## src/rtl/r2mdc_stage_ctrl.sv

```systemverilog
// r2mdc_stage_ctrl: per-stage R2MDC FFT sequencer (twiddle addressing, valid pipe, delay-line/commutator control, flush).
// Define R2MDC_CTRL_ERR_EN to enable the sticky frame-sync error flag on err.
module r2mdc_stage_ctrl #(
  parameter int N     = 16,
  parameter int STAGE = 0,
  parameter int AW    = 3
) (
  input  logic          clk,
  input  logic          rst_n,
  input  logic          in_valid,
  input  logic          in_sof,
  input  logic          flush_req,
  output logic [AW-1:0] tw_addr,
  output logic          tw_req,
  output logic          bf_valid,
  output logic          dl_shift,
  output logic          sw_sel,
  output logic          busy,
  output logic          err
);

  localparam int D    = N >> (STAGE + 1);
  localparam int HALF = D / 2;
  localparam int MW   = (D >= 2) ? $clog2(D) : 1;
  localparam int FW   = (HALF >= 2) ? $clog2(HALF) : 1;
  localparam logic [AW-1:0] KLAST = AW'(N / 2 - 1);
  localparam logic [AW-1:0] DMASK = AW'(D - 1);
  localparam logic [FW-1:0] FLAST = FW'((HALF > 0) ? HALF - 1 : 0);

  typedef enum logic [1:0] {S_IDLE, S_RUN, S_WAIT, S_FLUSH} state_e;

  state_e        state_q, state_d;
  logic [AW-1:0] k_q, kc;
  logic          accept, wrap;
  logic [FW-1:0] fcnt_q, fcnt_d;
  logic          v1_q, sof1_q, bfv_q, sof2_q;
  logic [AW-1:0] tw_addr_q;
  logic          tw_req_q;
  logic [MW-1:0] m_q, m_d;
  logic          sof_at_dp;

  // NOTE: sequential state uses non-blocking assignments; reset is sampled on the clock edge only.
  always_ff @(posedge clk) begin
    if (!rst_n) state_q <= S_IDLE;
    else        state_q <= state_d;
  end

  // NOTE: every comb output gets a default first so no latch is inferred.
  always_comb begin
    state_d = state_q;
    accept  = 1'b0;
    kc      = in_sof ? '0 : k_q;
    wrap    = (kc == KLAST);
    fcnt_d  = (state_q == S_FLUSH) ? fcnt_q + 1'b1 : '0;
    unique case (state_q)
      S_IDLE: begin
        if (in_valid && in_sof) begin
          accept  = 1'b1;
          state_d = S_RUN;
        end
      end
      S_RUN: begin
        if (in_valid) begin
          accept = 1'b1;
          if (wrap) state_d = S_WAIT;
        end
      end
      S_WAIT: begin
        // A new frame takes priority over a simultaneous flush request.
        if (in_valid && in_sof) begin
          accept  = 1'b1;
          state_d = S_RUN;
        end else if (flush_req) begin
          state_d = (HALF == 0) ? S_IDLE : S_FLUSH;
        end
      end
      S_FLUSH: begin
        if (fcnt_q == FLAST) state_d = S_IDLE;
      end
      default: state_d = S_IDLE;
    endcase
  end

  always_comb begin
    sof_at_dp = bfv_q && sof2_q;
    dl_shift  = bfv_q || (state_q == S_FLUSH);
    // The output counter restarts when the frame's first pair reaches the datapath, not when it is accepted.
    if (dl_shift) m_d = sof_at_dp ? MW'(1) : m_q + 1'b1;
    else          m_d = m_q;
    sw_sel    = (D >= 2) && !sof_at_dp && m_q[MW-1];
    // A back-to-back frame start in WAIT counts as busy so busy has no gap between frames.
    busy      = (state_q == S_RUN) || (state_q == S_FLUSH) ||
                ((state_q == S_WAIT) && in_valid && in_sof);
  end

  always_ff @(posedge clk) begin
    if (!rst_n) begin
      k_q       <= '0;
      fcnt_q    <= '0;
      v1_q      <= 1'b0;
      sof1_q    <= 1'b0;
      bfv_q     <= 1'b0;
      sof2_q    <= 1'b0;
      tw_req_q  <= 1'b0;
      tw_addr_q <= '0;
      m_q       <= '0;
    end else begin
      if (accept) begin
        k_q       <= wrap ? '0 : kc + 1'b1;
        tw_addr_q <= AW'((kc & DMASK) << STAGE);
      end
      fcnt_q   <= fcnt_d;
      tw_req_q <= accept;
      v1_q     <= accept;
      sof1_q   <= accept && in_sof;
      bfv_q    <= v1_q;
      sof2_q   <= sof1_q;
      m_q      <= m_d;
    end
  end

  assign tw_addr  = tw_addr_q;
  assign tw_req   = tw_req_q;
  assign bf_valid = bfv_q;

`ifdef R2MDC_CTRL_ERR_EN
  logic err_q;
  always_ff @(posedge clk) begin
    if (!rst_n)                                                      err_q <= 1'b0;
    else if ((state_q == S_RUN) && in_valid && in_sof && (k_q != '0)) err_q <= 1'b1;
  end
  assign err = err_q;
`else
  assign err = 1'b0;
`endif

endmodule

```

## config.mk

```make
export PLATFORM = asap7
export DESIGN_NAME = r2mdc_stage_ctrl
export DESIGN_NICKNAME = d
export VERILOG_FILES = /design/src/rtl/r2mdc_stage_ctrl.sv
export SDC_FILE = /design/constraint.sdc
export NUM_CORES = 1
export LEC_CHECK = 0
export BUFFER_PORTS_ARGS = -buffer_cell BUFx2_ASAP7_75t_R
export CORE_ASPECT_RATIO = 1.25
export CORE_MARGIN = 2.5
export CORE_UTILIZATION = 57
export CORNER = BC
export CTS_BUF_LIST = BUFx8_ASAP7_75t_R
export DETAILED_ROUTE_END_ITERATION = 6
export GPL_ROUTABILITY_DRIVEN = 0
export PLACE_DENSITY = 0.81
export RECOVER_POWER = 50
export SLEW_MARGIN = 20
export SYNTH_ARGS = -nofsm -noshare
export SYNTH_HDL_FRONTEND = slang
export SYNTH_SLANG_ARGS = --single-unit
```

## constraint.sdc

```tcl
# times in ps, capacitances in fF
create_clock -name clk -period 179 [get_ports clk]
set_input_delay 17.9 -clock clk [delete_from_list [all_inputs] [get_ports clk]]
set_output_delay 17.9 -clock clk [all_outputs]
set_load 5 [all_outputs]
```

==> results of run 1 <==
[where the power goes]
| part | switching [mW] | leakage (nW) | internal [mW] |
|---|---|---|---|
| logic | 0.0189 | 5.33 | 0.0131 |
| registers | 0.00399 | 2.79 | 0.148 |
| clock network | 0.0487 | 0.489 | 0.0777 |
[cell type report]
| class | count | area (um^2) | share of cell area (%) |
|---|---|---|---|
| tie cells | 1 | 0.0437 | 0.315 |
| clock inverters | 1 | 0.0583 | 0.420 |
| inverters | 18 | 0.831 | 5.99 |
| clock buffers | 3 | 0.525 | 3.78 |
| flip-flops and latches | 17 | 4.96 | 35.7 |
| repair buffers | 13 | 0.962 | 6.93 |
| well taps | 34 | 0.991 | 7.14 |
| multi-input cells | 53 | 5.51 | 39.7 |
[metrics by stage]
| stage | total power, mW | utilization [%] | worst slack [ps] |
|---|---|---|---|
| after floorplan | 0.179 | - | 29.4 |
| after global placement | 0.188 | 73.5 | 30.8 |
| after detailed placement | 0.188 | 73.5 | 27.8 |
| after CTS | 0.311 | 76.7 | 6.77 |
| after global routing | 0.318 | 76.7 | 1.59 |
| final | 0.310 | 76.7 | 6.89 |
[layout by cell type, fill, tap and decap left out]
cell	instances
OR3x1_ASAP7_75t_R	2
OAI21x1_ASAP7_75t_R	1
TIELOx1_ASAP7_75t_R	1
AND5x1_ASAP7_75t_R	1
XOR2x2_ASAP7_75t_R	1
AO21x1_ASAP7_75t_R	4
INVx4_ASAP7_75t_R	1
AND2x2_ASAP7_75t_R	6
AND3x1_ASAP7_75t_R	4
XNOR2x1_ASAP7_75t_R	1
AND4x2_ASAP7_75t_R	2
BUFx2_ASAP7_75t_R	12
INVx2_ASAP7_75t_R	1
NAND2x1_ASAP7_75t_R	3
DFFHQNx1_ASAP7_75t_R	17
BUFx3_ASAP7_75t_R	1
NOR2x1_ASAP7_75t_R	5
OAI22x1_ASAP7_75t_R	1
OA211x2_ASAP7_75t_R	3
BUFx8_ASAP7_75t_R	3
AO22x1_ASAP7_75t_R	1
OA21x2_ASAP7_75t_R	15
INVx1_ASAP7_75t_R	17
OA31x2_ASAP7_75t_R	1
OR5x1_ASAP7_75t_R	2
[path summary, 6_finish.rpt]
path	start	end	slack [ps]	cells past startpoint
worst min-delay path	rst_n	fcnt_q[1]$_SDFF_PN0_	11	2
worst min register to register	fcnt_q[0]$_SDFF_PN0_	fcnt_q[0]$_SDFF_PN0_	42	1
worst max-delay path	state_q[0]$_SDFFE_PN0P_	busy	7	4
worst max register to register	state_q[1]$_SDFFE_PN0P_	k_q[1]$_SDFFE_PN0P_	32	4
[logic make-up (layout without fill, tap and decap cells)]
logic type                count (synthesis)  in the layout  synth area share (%)
AOI/OAI and AO/OA                        26             26                  24.7
and+or+nand+nor                          25             25                  20.3
other                                     1              1                 0.381
DFF                                      17             17                  43.1
xor gates and xnor gates                  2              2                  2.92
buffers and inverters                    20             35                  8.50
[cells in the mapped netlist (all sizes together)]
cell,instances
AND5,1
NOR2,5
XOR2,1
OA21,15
AO22,1
AO21,4
OAI21,1
OAI22,1
BUF,2
OR5,2
AND2,6
AND3,4
DFFHQN,17
TIELO,1
OA211,3
AND4,2
OR3,2
NAND2,3
INV,18
XNOR2,1
OA31,1
[sequential cells by signal (all words and copies together), names as in the netlist]
name / flops
k_q: 3
m_q: 3
sof1_q: 1
bf_valid: 1
fcnt_q: 2
tw_req: 1
sof2_q: 1
tw_addr: 3
state_q: 2
[routing by layer]
metal,global-route usage [%],vias up,share of wire [%]
M1,-,329,-
M2,5.88,408,35
M3,5.02,53,45
M4,2.17,12,14
M5,1.27,0,4.4
M6,0,0,0
M7,0,-,0
==> results.json, run 1 <==
{
  "tritoncts": "done",
  "drc": 0,
  "final_layout_size_suffix_gt1_share_pct": 43.4,
  "finalWirelength_um": 203,
  "die_h_um": 10.0,
  "worst-endpoint-required_ps": 161,
  "first_global_vias": 750,
  "area_growth_pct": 20.8,
  "ant_nets_after_route": 0,
  "tritoncts_num_sinks": 17,
  "cts-hold-fix-buffers": 0,
  "routedLengthm2_um": 71,
  "wl_m4_um": 29,
  "cellLeakagePower_nw": 8.61,
  "cp_slowest_cell": "DFFHQNx1_ASAP7_75t_R",
  "io_port_bufs": 12,
  "post-route-min-period_ps": 172,
  "vias_per_cell": 5.73,
  "wl_per_cell_um": 1.45,
  "placedCellCount": 136,
  "synth_seq_cells": 17,
  "cts-htree-levels": 1,
  "critical_path.max_fanout": 7,
  "postCtsResizedCells": 0,
  "synth.lib_cells_used.distinct": 22,
  "type_of_the_worst_setup_path": "reg -> out",
  "cp.arrival_ps": 154,
  "design.die.area_um2": 90.3,
  "drt_first_iter_violations": 19,
  "finalHoldViolations": 0,
  "worst_ir_drop_vdd_uv": 6420,
  "cts-root-buf": "BUFx8_ASAP7_75t_R",
  "route.m3.wl_um": 92,
  "mappedNetlistNets": 96,
  "grtUsageTotal_pct": 2.90,
  "final_net_count": 112,
  "final_cycle_share_pct": 96.2,
  "power_density_nw_per_um2": 22400,
  "final-max-slew-violation-count": 0,
  "post_cts_setup_buffer_count": 0,
  "num_vias": 802,
  "grt_overflow_total": 0,
  "synth_area_per_cell_um2": 0.126,
  "timing_worst_slew_pin_value_ps": 45.6,
  "cap_violations": 0,
  "postPlaceCellArea_um2": 13.3,
  "cp_cell_sequence": "INVx1 > BUFx3 > AO21x1 > BUFx2",
  "whs_ps": 10.9,
  "grt_first_pass_wirelength_um": 332,
  "outcome": "finished, final reports clean",
  "total_inserted_antenna_cells": 0,
  "holdCritPathClass": "in -> reg",
  "max_slew_headroom_pct": 85.7,
  "path_delay_family": "flip-flops",
  "clk-insertion-delay-late_ps": 34,
  "core_area_um2": 18.1,
  "synthTopCellsByArea": "DFFHQNx1_ASAP7_75t_R (43%), OA21x2_ASAP7_75t_R (13%), INVx1_ASAP7_75t_R (6.5%)",
  "final.setup_skew_ps": 1.23,
  "timing.critical_path.from_type": "flip-flop",
  "grt_max_degree": 17,
  "finish.cell_count_without_fillers": 140,
  "clk_pin_slew_ps": 11,
  "unrepaired_setup_endpoints_after_global_routing": "false",
  "crit_path_max_incr_delay_ps": 54,
  "floorplan.initialDensity_pct": 63.5,
  "core.rowCount": 17,
  "fin_tns_setup_ps": 0,
  "number_of_buffers_on_the_longest_clock_path": 2,
  "floorplan.die.width_um": 9.02,
  "cts_buffers": 3,
  "placed_wire_length_estimate_um": 155,
  "fmax_mhz": 5810,
  "setup_violations": 0,
  "yosysWarningCount": 1,
  "filler_cell_count": 102,
  "synthesis.instances": 91,
  "number_of_buffers_and_inverters_on_the_critical_path": 3,
  "synth_area_um2": 11.5,
  "ys_seq_area_share_pct": 43.1,
  "io-pin-count": 14,
  "netlist.top_cell.by_area": "DFFHQNx1_ASAP7_75t_R",
  "fraction_of_synthesized_cell_area_taken_by_the_top_area_cell_type_pct": 43.1,
  "postLayoutCellArea_um2": 13.9,
  "setup.worst_path.end_class": "output pin",
  "drt-pass1-iter-count": 3
}
(Power assumes the default switching activity.)
==> inputs of run 2 (changes only) <==
--- a/config.mk
+++ b/config.mk
@@ -13,6 +13,7 @@
 export CTS_BUF_LIST = BUFx8_ASAP7_75t_R
 export DETAILED_ROUTE_END_ITERATION = 6
 export GPL_ROUTABILITY_DRIVEN = 0
+export GPL_TIMING_DRIVEN = 0
 export PLACE_DENSITY = 0.81
 export RECOVER_POWER = 50
 export SLEW_MARGIN = 20
==> results.json, run 2 (synthesis results as in run 1) <==
{
  "core_area_um2": 18.1,
  "routedLengthm2_um": 70,
  "drt-pass1-iter-count": 4,
  "num_vias": 810,
  "cts_buffers": 3,
  "cellLeakagePower_nw": 8.63,
  "vias_per_cell": 5.74,
  "cp.arrival_ps": 148,
  "layout.core_utilization_pct": 77.0,
  "wl_m4_um": 22,
  "die_h_um": 10.0,
  "final_net_count": 113,
  "whs_ps": 2.44,
  "grtUsageTotal_pct": 2.97,
  "cts-root-buf": "BUFx8_ASAP7_75t_R",
  "io-pin-count": 14,
  "design.die.area_um2": 90.3,
  "final-max-slew-violation-count": 0,
  "clk-insertion-delay-late_ps": 33,
  "grt_overflow_total": 0,
  "timing_worst_slew_pin_value_ps": 44.1,
  "floorplan.initialDensity_pct": 63.5,
  "max_slew_headroom_pct": 86.2,
  "post-route-worst-setup-slack_ps": 13.1,
  "cts-htree-levels": 1,
  "post-route-min-period_ps": 166,
  "wl_per_cell_um": 1.46,
  "final_cycle_share_pct": 92.7,
  "multi_input_combinational_cell_area_um2": 5.51,
  "worst-endpoint-required_ps": 161,
  "final.setup_skew_ps": 0.660,
  "most-common-layout-cells": "INVx1_ASAP7_75t_R (18), DFFHQNx1_ASAP7_75t_R (17), OA21x2_ASAP7_75t_R (15), BUFx2_ASAP7_75t_R (14), AND2x2_ASAP7_75t_R (6)",
  "total_inserted_antenna_cells": 0,
  "drc": 0,
  "core.rowCount": 17,
  "post_placement_worst_setup_slack_ps": 22.9,
  "worst_ir_drop_vdd_uv": 6970,
  "most_frequent_standard_cell_in_the_layout_excluding_fill_and_tap_cells": "INVx1_ASAP7_75t_R",
  "timing.critical_path.from_type": "flip-flop",
  "type_of_the_worst_setup_path": "reg -> out",
  "ant_nets_after_route": 0,
  "finalWirelength_um": 206,
  "placed_wire_length_estimate_um": 163,
  "grt_first_pass_wirelength_um": 339,
  "setup_violations": 0,
  "unrepaired_setup_endpoints_after_global_routing": "false",
  "power_density_nw_per_um2": 22200,
  "tritoncts_num_sinks": 17,
  "postCtsResizedCells": 0,
  "outcome": "finished, final reports clean",
  "floorplan.die.width_um": 9.02,
  "io_port_bufs": 12,
  "fin_tns_setup_ps": 0,
  "filler_cell_count": 102,
  "first_global_vias": 806,
  "setup.worst_path.end_class": "output pin",
  "critical_path.max_fanout": 7,
  "grt_max_degree": 11,
  "holdCritPathClass": "in -> reg",
  "cts-hold-fix-buffers": 0,
  "route.m3.wl_um": 103,
  "fmax_mhz": 6030,
  "regArea_um2": 4.96,
  "drt_first_iter_violations": 46,
  "number_of_buffers_on_the_longest_clock_path": 2,
  "finalHoldViolations": 0,
  "tritoncts": "done",
  "area_growth_pct": 21.2,
  "clk_pin_slew_ps": 11,
  "post_cts_setup_buffer_count": 0,
  "cap_violations": 0,
  "final_layout_size_suffix_gt1_share_pct": 43.0
}
run 2: cell types whose count changed in the layout (fill, tap and decap cells not counted):
cell               before  now
BUFx2_ASAP7_75t_R      12   14
BUFx3_ASAP7_75t_R       1    0
INVx1_ASAP7_75t_R      17   18
INVx2_ASAP7_75t_R       1    0
run 2: path summary, 6_finish.rpt:
path                            from                   to  slack [ps]  depth (start not counted)
max          state_q[0]$_SDFFE_PN0P_                 busy          13                          3
min                            rst_n    sof1_q$_SDFF_PN0_           2                          2
max reg2reg  state_q[0]$_SDFFE_PN0P_  k_q[2]$_SDFFE_PN0P_          27                          4
min reg2reg        sof1_q$_SDFF_PN0_    sof2_q$_SDFF_PN0_          42                          2
run 2: where the power goes:
part           total, mW  switching, mW  internal (mW)
clock              0.125         0.0475         0.0772
combinational     0.0321         0.0190         0.0131
sequential         0.152        0.00389          0.148
run 2: metal layers:
metal / vias up / part of all wire [%] / track usage (%)
M1: 331 / - / -
M6: 0 / 0 / 0
M7: - / 0 / 0
M4: 14 / 11 / 1.94
M2: 432 / 34 / 5.21
M5: 0 / 4.9 / 1.32
M3: 33 / 50 / 6.07
run 2: worst max-delay path, stage by stage (launching register included):
cell and delay [ps]:
DFFHQNx1_ASAP7_75t_R 53, INVx1_ASAP7_75t_R 22, AO21x1_ASAP7_75t_R 19, BUFx2_ASAP7_75t_R 19
run 2: final cells by class:
cell class | count | share of cell area (%)
Tie cell | 1 | 0.314
Inverter | 18 | 5.97
Clock inverter | 1 | 0.314
Sequential cell | 17 | 35.6
Timing Repair Buffer | 12 | 6.28
Multi-Input combinational cell | 53 | 39.6
Buffer | 2 | 1.05
Tap cell | 34 | 7.12
Clock buffer | 3 | 3.77
run 2: through the flow:
step,cells,instance area [um^2],power (mW)
6_report,141,13.9,0.309
5_1_grt,141,13.9,0.315
4_1_cts,141,13.9,0.310
3_5_place_dp,137,13.4,0.188
3_3_place_gp,137,13.4,0.188
2_1_floorplan,91,11.5,0.179
==> inputs of run 3 (changes only) <==
--- a/config.mk
+++ b/config.mk
@@ -5,16 +5,17 @@
 export SDC_FILE = /design/constraint.sdc
 export NUM_CORES = 1
 export LEC_CHECK = 0
+export ABC_AREA = 1
 export BUFFER_PORTS_ARGS = -buffer_cell BUFx2_ASAP7_75t_R
 export CORE_ASPECT_RATIO = 1.25
 export CORE_MARGIN = 2.5
-export CORE_UTILIZATION = 57
+export CORE_UTILIZATION = 50
 export CORNER = BC
 export CTS_BUF_LIST = BUFx8_ASAP7_75t_R
 export DETAILED_ROUTE_END_ITERATION = 6
 export GPL_ROUTABILITY_DRIVEN = 0
 export GPL_TIMING_DRIVEN = 0
-export PLACE_DENSITY = 0.81
+export PLACE_DENSITY = 0.72
 export RECOVER_POWER = 50
 export SLEW_MARGIN = 20
 export SYNTH_ARGS = -nofsm -noshare
==> results.json, run 3 <==
{
  "timing.critical_path.from_type": "flip-flop",
  "outcome": "finished, final reports clean",
  "clk_pin_slew_ps": 11,
  "finalWirelength_um": 206,
  "tritoncts_num_sinks": 17,
  "setup_violations": 0,
  "timing_worst_slew_pin_value_ps": 42.9,
  "post-route-min-period_ps": 174,
  "drt_first_iter_violations": 21,
  "floorplan.die.width_um": 9.65,
  "wl_per_cell_um": 1.26,
  "whs_ps": 9.08,
  "io-pin-count": 14,
  "max_slew_headroom_pct": 86.6,
  "finalHoldViolations": 0,
  "floorplan.initialDensity_pct": 54.5,
  "type_of_the_worst_setup_path": "reg -> out",
  "setup.worst_path.end_class": "output pin",
  "netlist.top_cell.by_area": "DFFHQNx1_ASAP7_75t_R",
  "num_vias": 831,
  "grt_first_pass_wirelength_um": 340,
  "synth_most_common_cell": "NOR2x1_ASAP7_75t_R",
  "fraction_of_synthesized_cell_area_taken_by_the_top_area_cell_type_pct": 36.7,
  "cts_buffers": 3,
  "first_global_vias": 800,
  "die_h_um": 10.8,
  "final-max-slew-violation-count": 0,
  "final_net_count": 129,
  "fin_tns_setup_ps": 0,
  "cellLeakagePower_nw": 9.46,
  "final_cycle_share_pct": 97.0,
  "mappedNetlistNets": 113,
  "number_of_buffers_on_the_longest_clock_path": 2,
  "total_inserted_antenna_cells": 0,
  "synth_flop_cell": "DFFHQNx1_ASAP7_75t_R",
  "core_area_um2": 24.8,
  "final.setup_skew_ps": 1.15,
  "wl_m4_um": 24,
  "filler_cell_count": 159,
  "grt_overflow_total": 0,
  "synth_seq_cells": 17,
  "placedCellCount": 159,
  "cap_violations": 0,
  "worst_ir_drop_vdd_uv": 11300,
  "clk-insertion-delay-late_ps": 34,
  "grtUsageTotal_pct": 2.64,
  "cts-htree-levels": 1,
  "placed_wire_length_estimate_um": 170,
  "grt_max_degree": 11,
  "drt-pass1-iter-count": 2,
  "cp_slowest_cell": "DFFHQNx1_ASAP7_75t_R",
  "ys_seq_area_share_pct": 36.7,
  "ant_nets_after_route": 0,
  "cts-hold-fix-buffers": 0,
  "crit_path_max_incr_delay_ps": 53,
  "holdCritPathClass": "in -> reg",
  "unrepaired_setup_endpoints_after_global_routing": "false",
  "final_layout_size_suffix_gt1_share_pct": 36.6,
  "critical_path.max_fanout": 4,
  "cp_cell_sequence": "NOR2x2 > NOR2x2 > INVx4 > BUFx2",
  "cts-root-buf": "BUFx8_ASAP7_75t_R",
  "routedLengthm2_um": 75,
  "design.die.area_um2": 104,
  "synth_area_um2": 13.5,
  "route.m3.wl_um": 96,
  "most_frequent_standard_cell_in_the_layout_excluding_fill_and_tap_cells": "NOR2x1_ASAP7_75t_R",
  "fmax_mhz": 5760,
  "most-common-layout-cells": "NOR2x1_ASAP7_75t_R (20), DFFHQNx1_ASAP7_75t_R (16), INVx1_ASAP7_75t_R (14), BUFx2_ASAP7_75t_R (13), NAND2x1_ASAP7_75t_R (10)",
  "crit_top_cell": "NOR2x2_ASAP7_75t_R",
  "path_delay_family": "flip-flops",
  "power_density_nw_per_um2": 26500,
  "drc": 0,
  "synthesis.instances": 108,
  "finish.cell_count_without_fillers": 163,
  "vias_per_cell": 5.10,
  "number_of_buffers_and_inverters_on_the_critical_path": 2,
  "area_growth_pct": 18.9,
  "synth_area_per_cell_um2": 0.125,
  "yosysWarningCount": 1,
  "core.rowCount": 20,
  "power_uw": 425,
  "synthTopCellsByArea": "DFFHQNx1_ASAP7_75t_R (37%), NOR2x1_ASAP7_75t_R (13%), NAND2x1_ASAP7_75t_R (6.5%)",
  "tritoncts": "done",
  "cp.arrival_ps": 156,
  "synth_commonest_cells": "NOR2x1_ASAP7_75t_R (20), DFFHQNx1_ASAP7_75t_R (17), INVx1_ASAP7_75t_R (13)",
  "worst-endpoint-required_ps": 161,
  "synth_async_sr_flop_share_pct": 0,
  "synth.lib_cells_used.distinct": 27,
  "io_port_bufs": 11
}
## run 3: cell types whose count changed after synthesis, sizes merged, moves of 3 or more
cell and change:
AND2 -3, AO21 -3, AOI21 +5, NAND2 +9, NOR2 +18, OA21 -7
## run 3: area by class of cell
| class | instances | area, um^2 | area share, % |
|---|---|---|---|
| flip-flops and latches | 17 | 4.97 | 31.0 |
| tie cells | 1 | 0.0437 | 0.272 |
| repair buffers | 11 | 0.802 | 5.00 |
| clock inverters | 1 | 0.0437 | 0.272 |
| clock buffers | 3 | 0.525 | 3.27 |
| well taps | 40 | 1.17 | 7.27 |
| inverters | 17 | 0.846 | 5.27 |
| plain buffers | 3 | 0.292 | 1.82 |
| multi-input cells | 70 | 7.36 | 45.9 |
## run 3: kinds of logic (layout without fill, tap and decap cells)
logic type      after synthesis  after routing  synth area share, %
xor+xnor                      3              3                 3.56
flops                        17             17                 36.7
compound gates               19             19                 16.0
other cells                   1              1                0.324
simple gates                 48             48                 35.0
buf+inv                      20             35                 8.42
## run 3: timing repair
action | 4_1_cts | 5_1_grt
hold endpoints to repair | 0 | 0
endpoints found under the setup margin | 0 | 1
setup buffers | 0 | 0
gates resized for setup | 0 | 1
## run 3: worst min-delay path: cells and delay by family
family / cells / cell delay, ps
compound gates: 2 / 23
buf+inv: 1 / 13
## run 3: worst paths after layout
check	slack (ps)	start	cells after the start	endpoint
worst max-delay path	5	state_q[1]$_SDFFE_PN0P_	4	dl_shift
worst min-delay path	9	rst_n	3	tw_addr[2]$_SDFFE_PN0P_
worst max register to register	22	state_q[1]$_SDFFE_PN0P_	7	state_q[0]$_SDFFE_PN0P_
worst min register to register	34	sof1_q$_SDFF_PN0_	1	sof2_q$_SDFF_PN0_
## run 3: routing by layer
| layer | global-route usage (%) | vias to the layer above | part of all wire (%) |
|---|---|---|---|
| M1 | - | 361 | - |
| M2 | 4.94 | 429 | 36 |
| M3 | 4.93 | 31 | 47 |
| M4 | 1.84 | 10 | 12 |
| M5 | 1.32 | 0 | 4.9 |
| M6 | 0 | 0 | 0 |
| M7 | 0 | - | 0 |
## run 3: per-stage QoR
stage / setup slack [ps] / utilization, % / area (um^2)
detailed placement: 18.0 / 62.4 / 15.5
global route: 2.34 / 64.8 / 16.1
CTS: 1.04 / 64.7 / 16.0
floorplan: 18.9 / - / 13.5
finish: 5.46 / 64.8 / 16.1
global placement: 17.8 / 62.4 / 15.5
## run 3: where the power goes
part	leakage [nW]	internal (mW)	switching, mW
clock network	0.473	0.0772	0.0483
registers	2.82	0.162	0.0137
logic	6.17	0.0471	0.0760
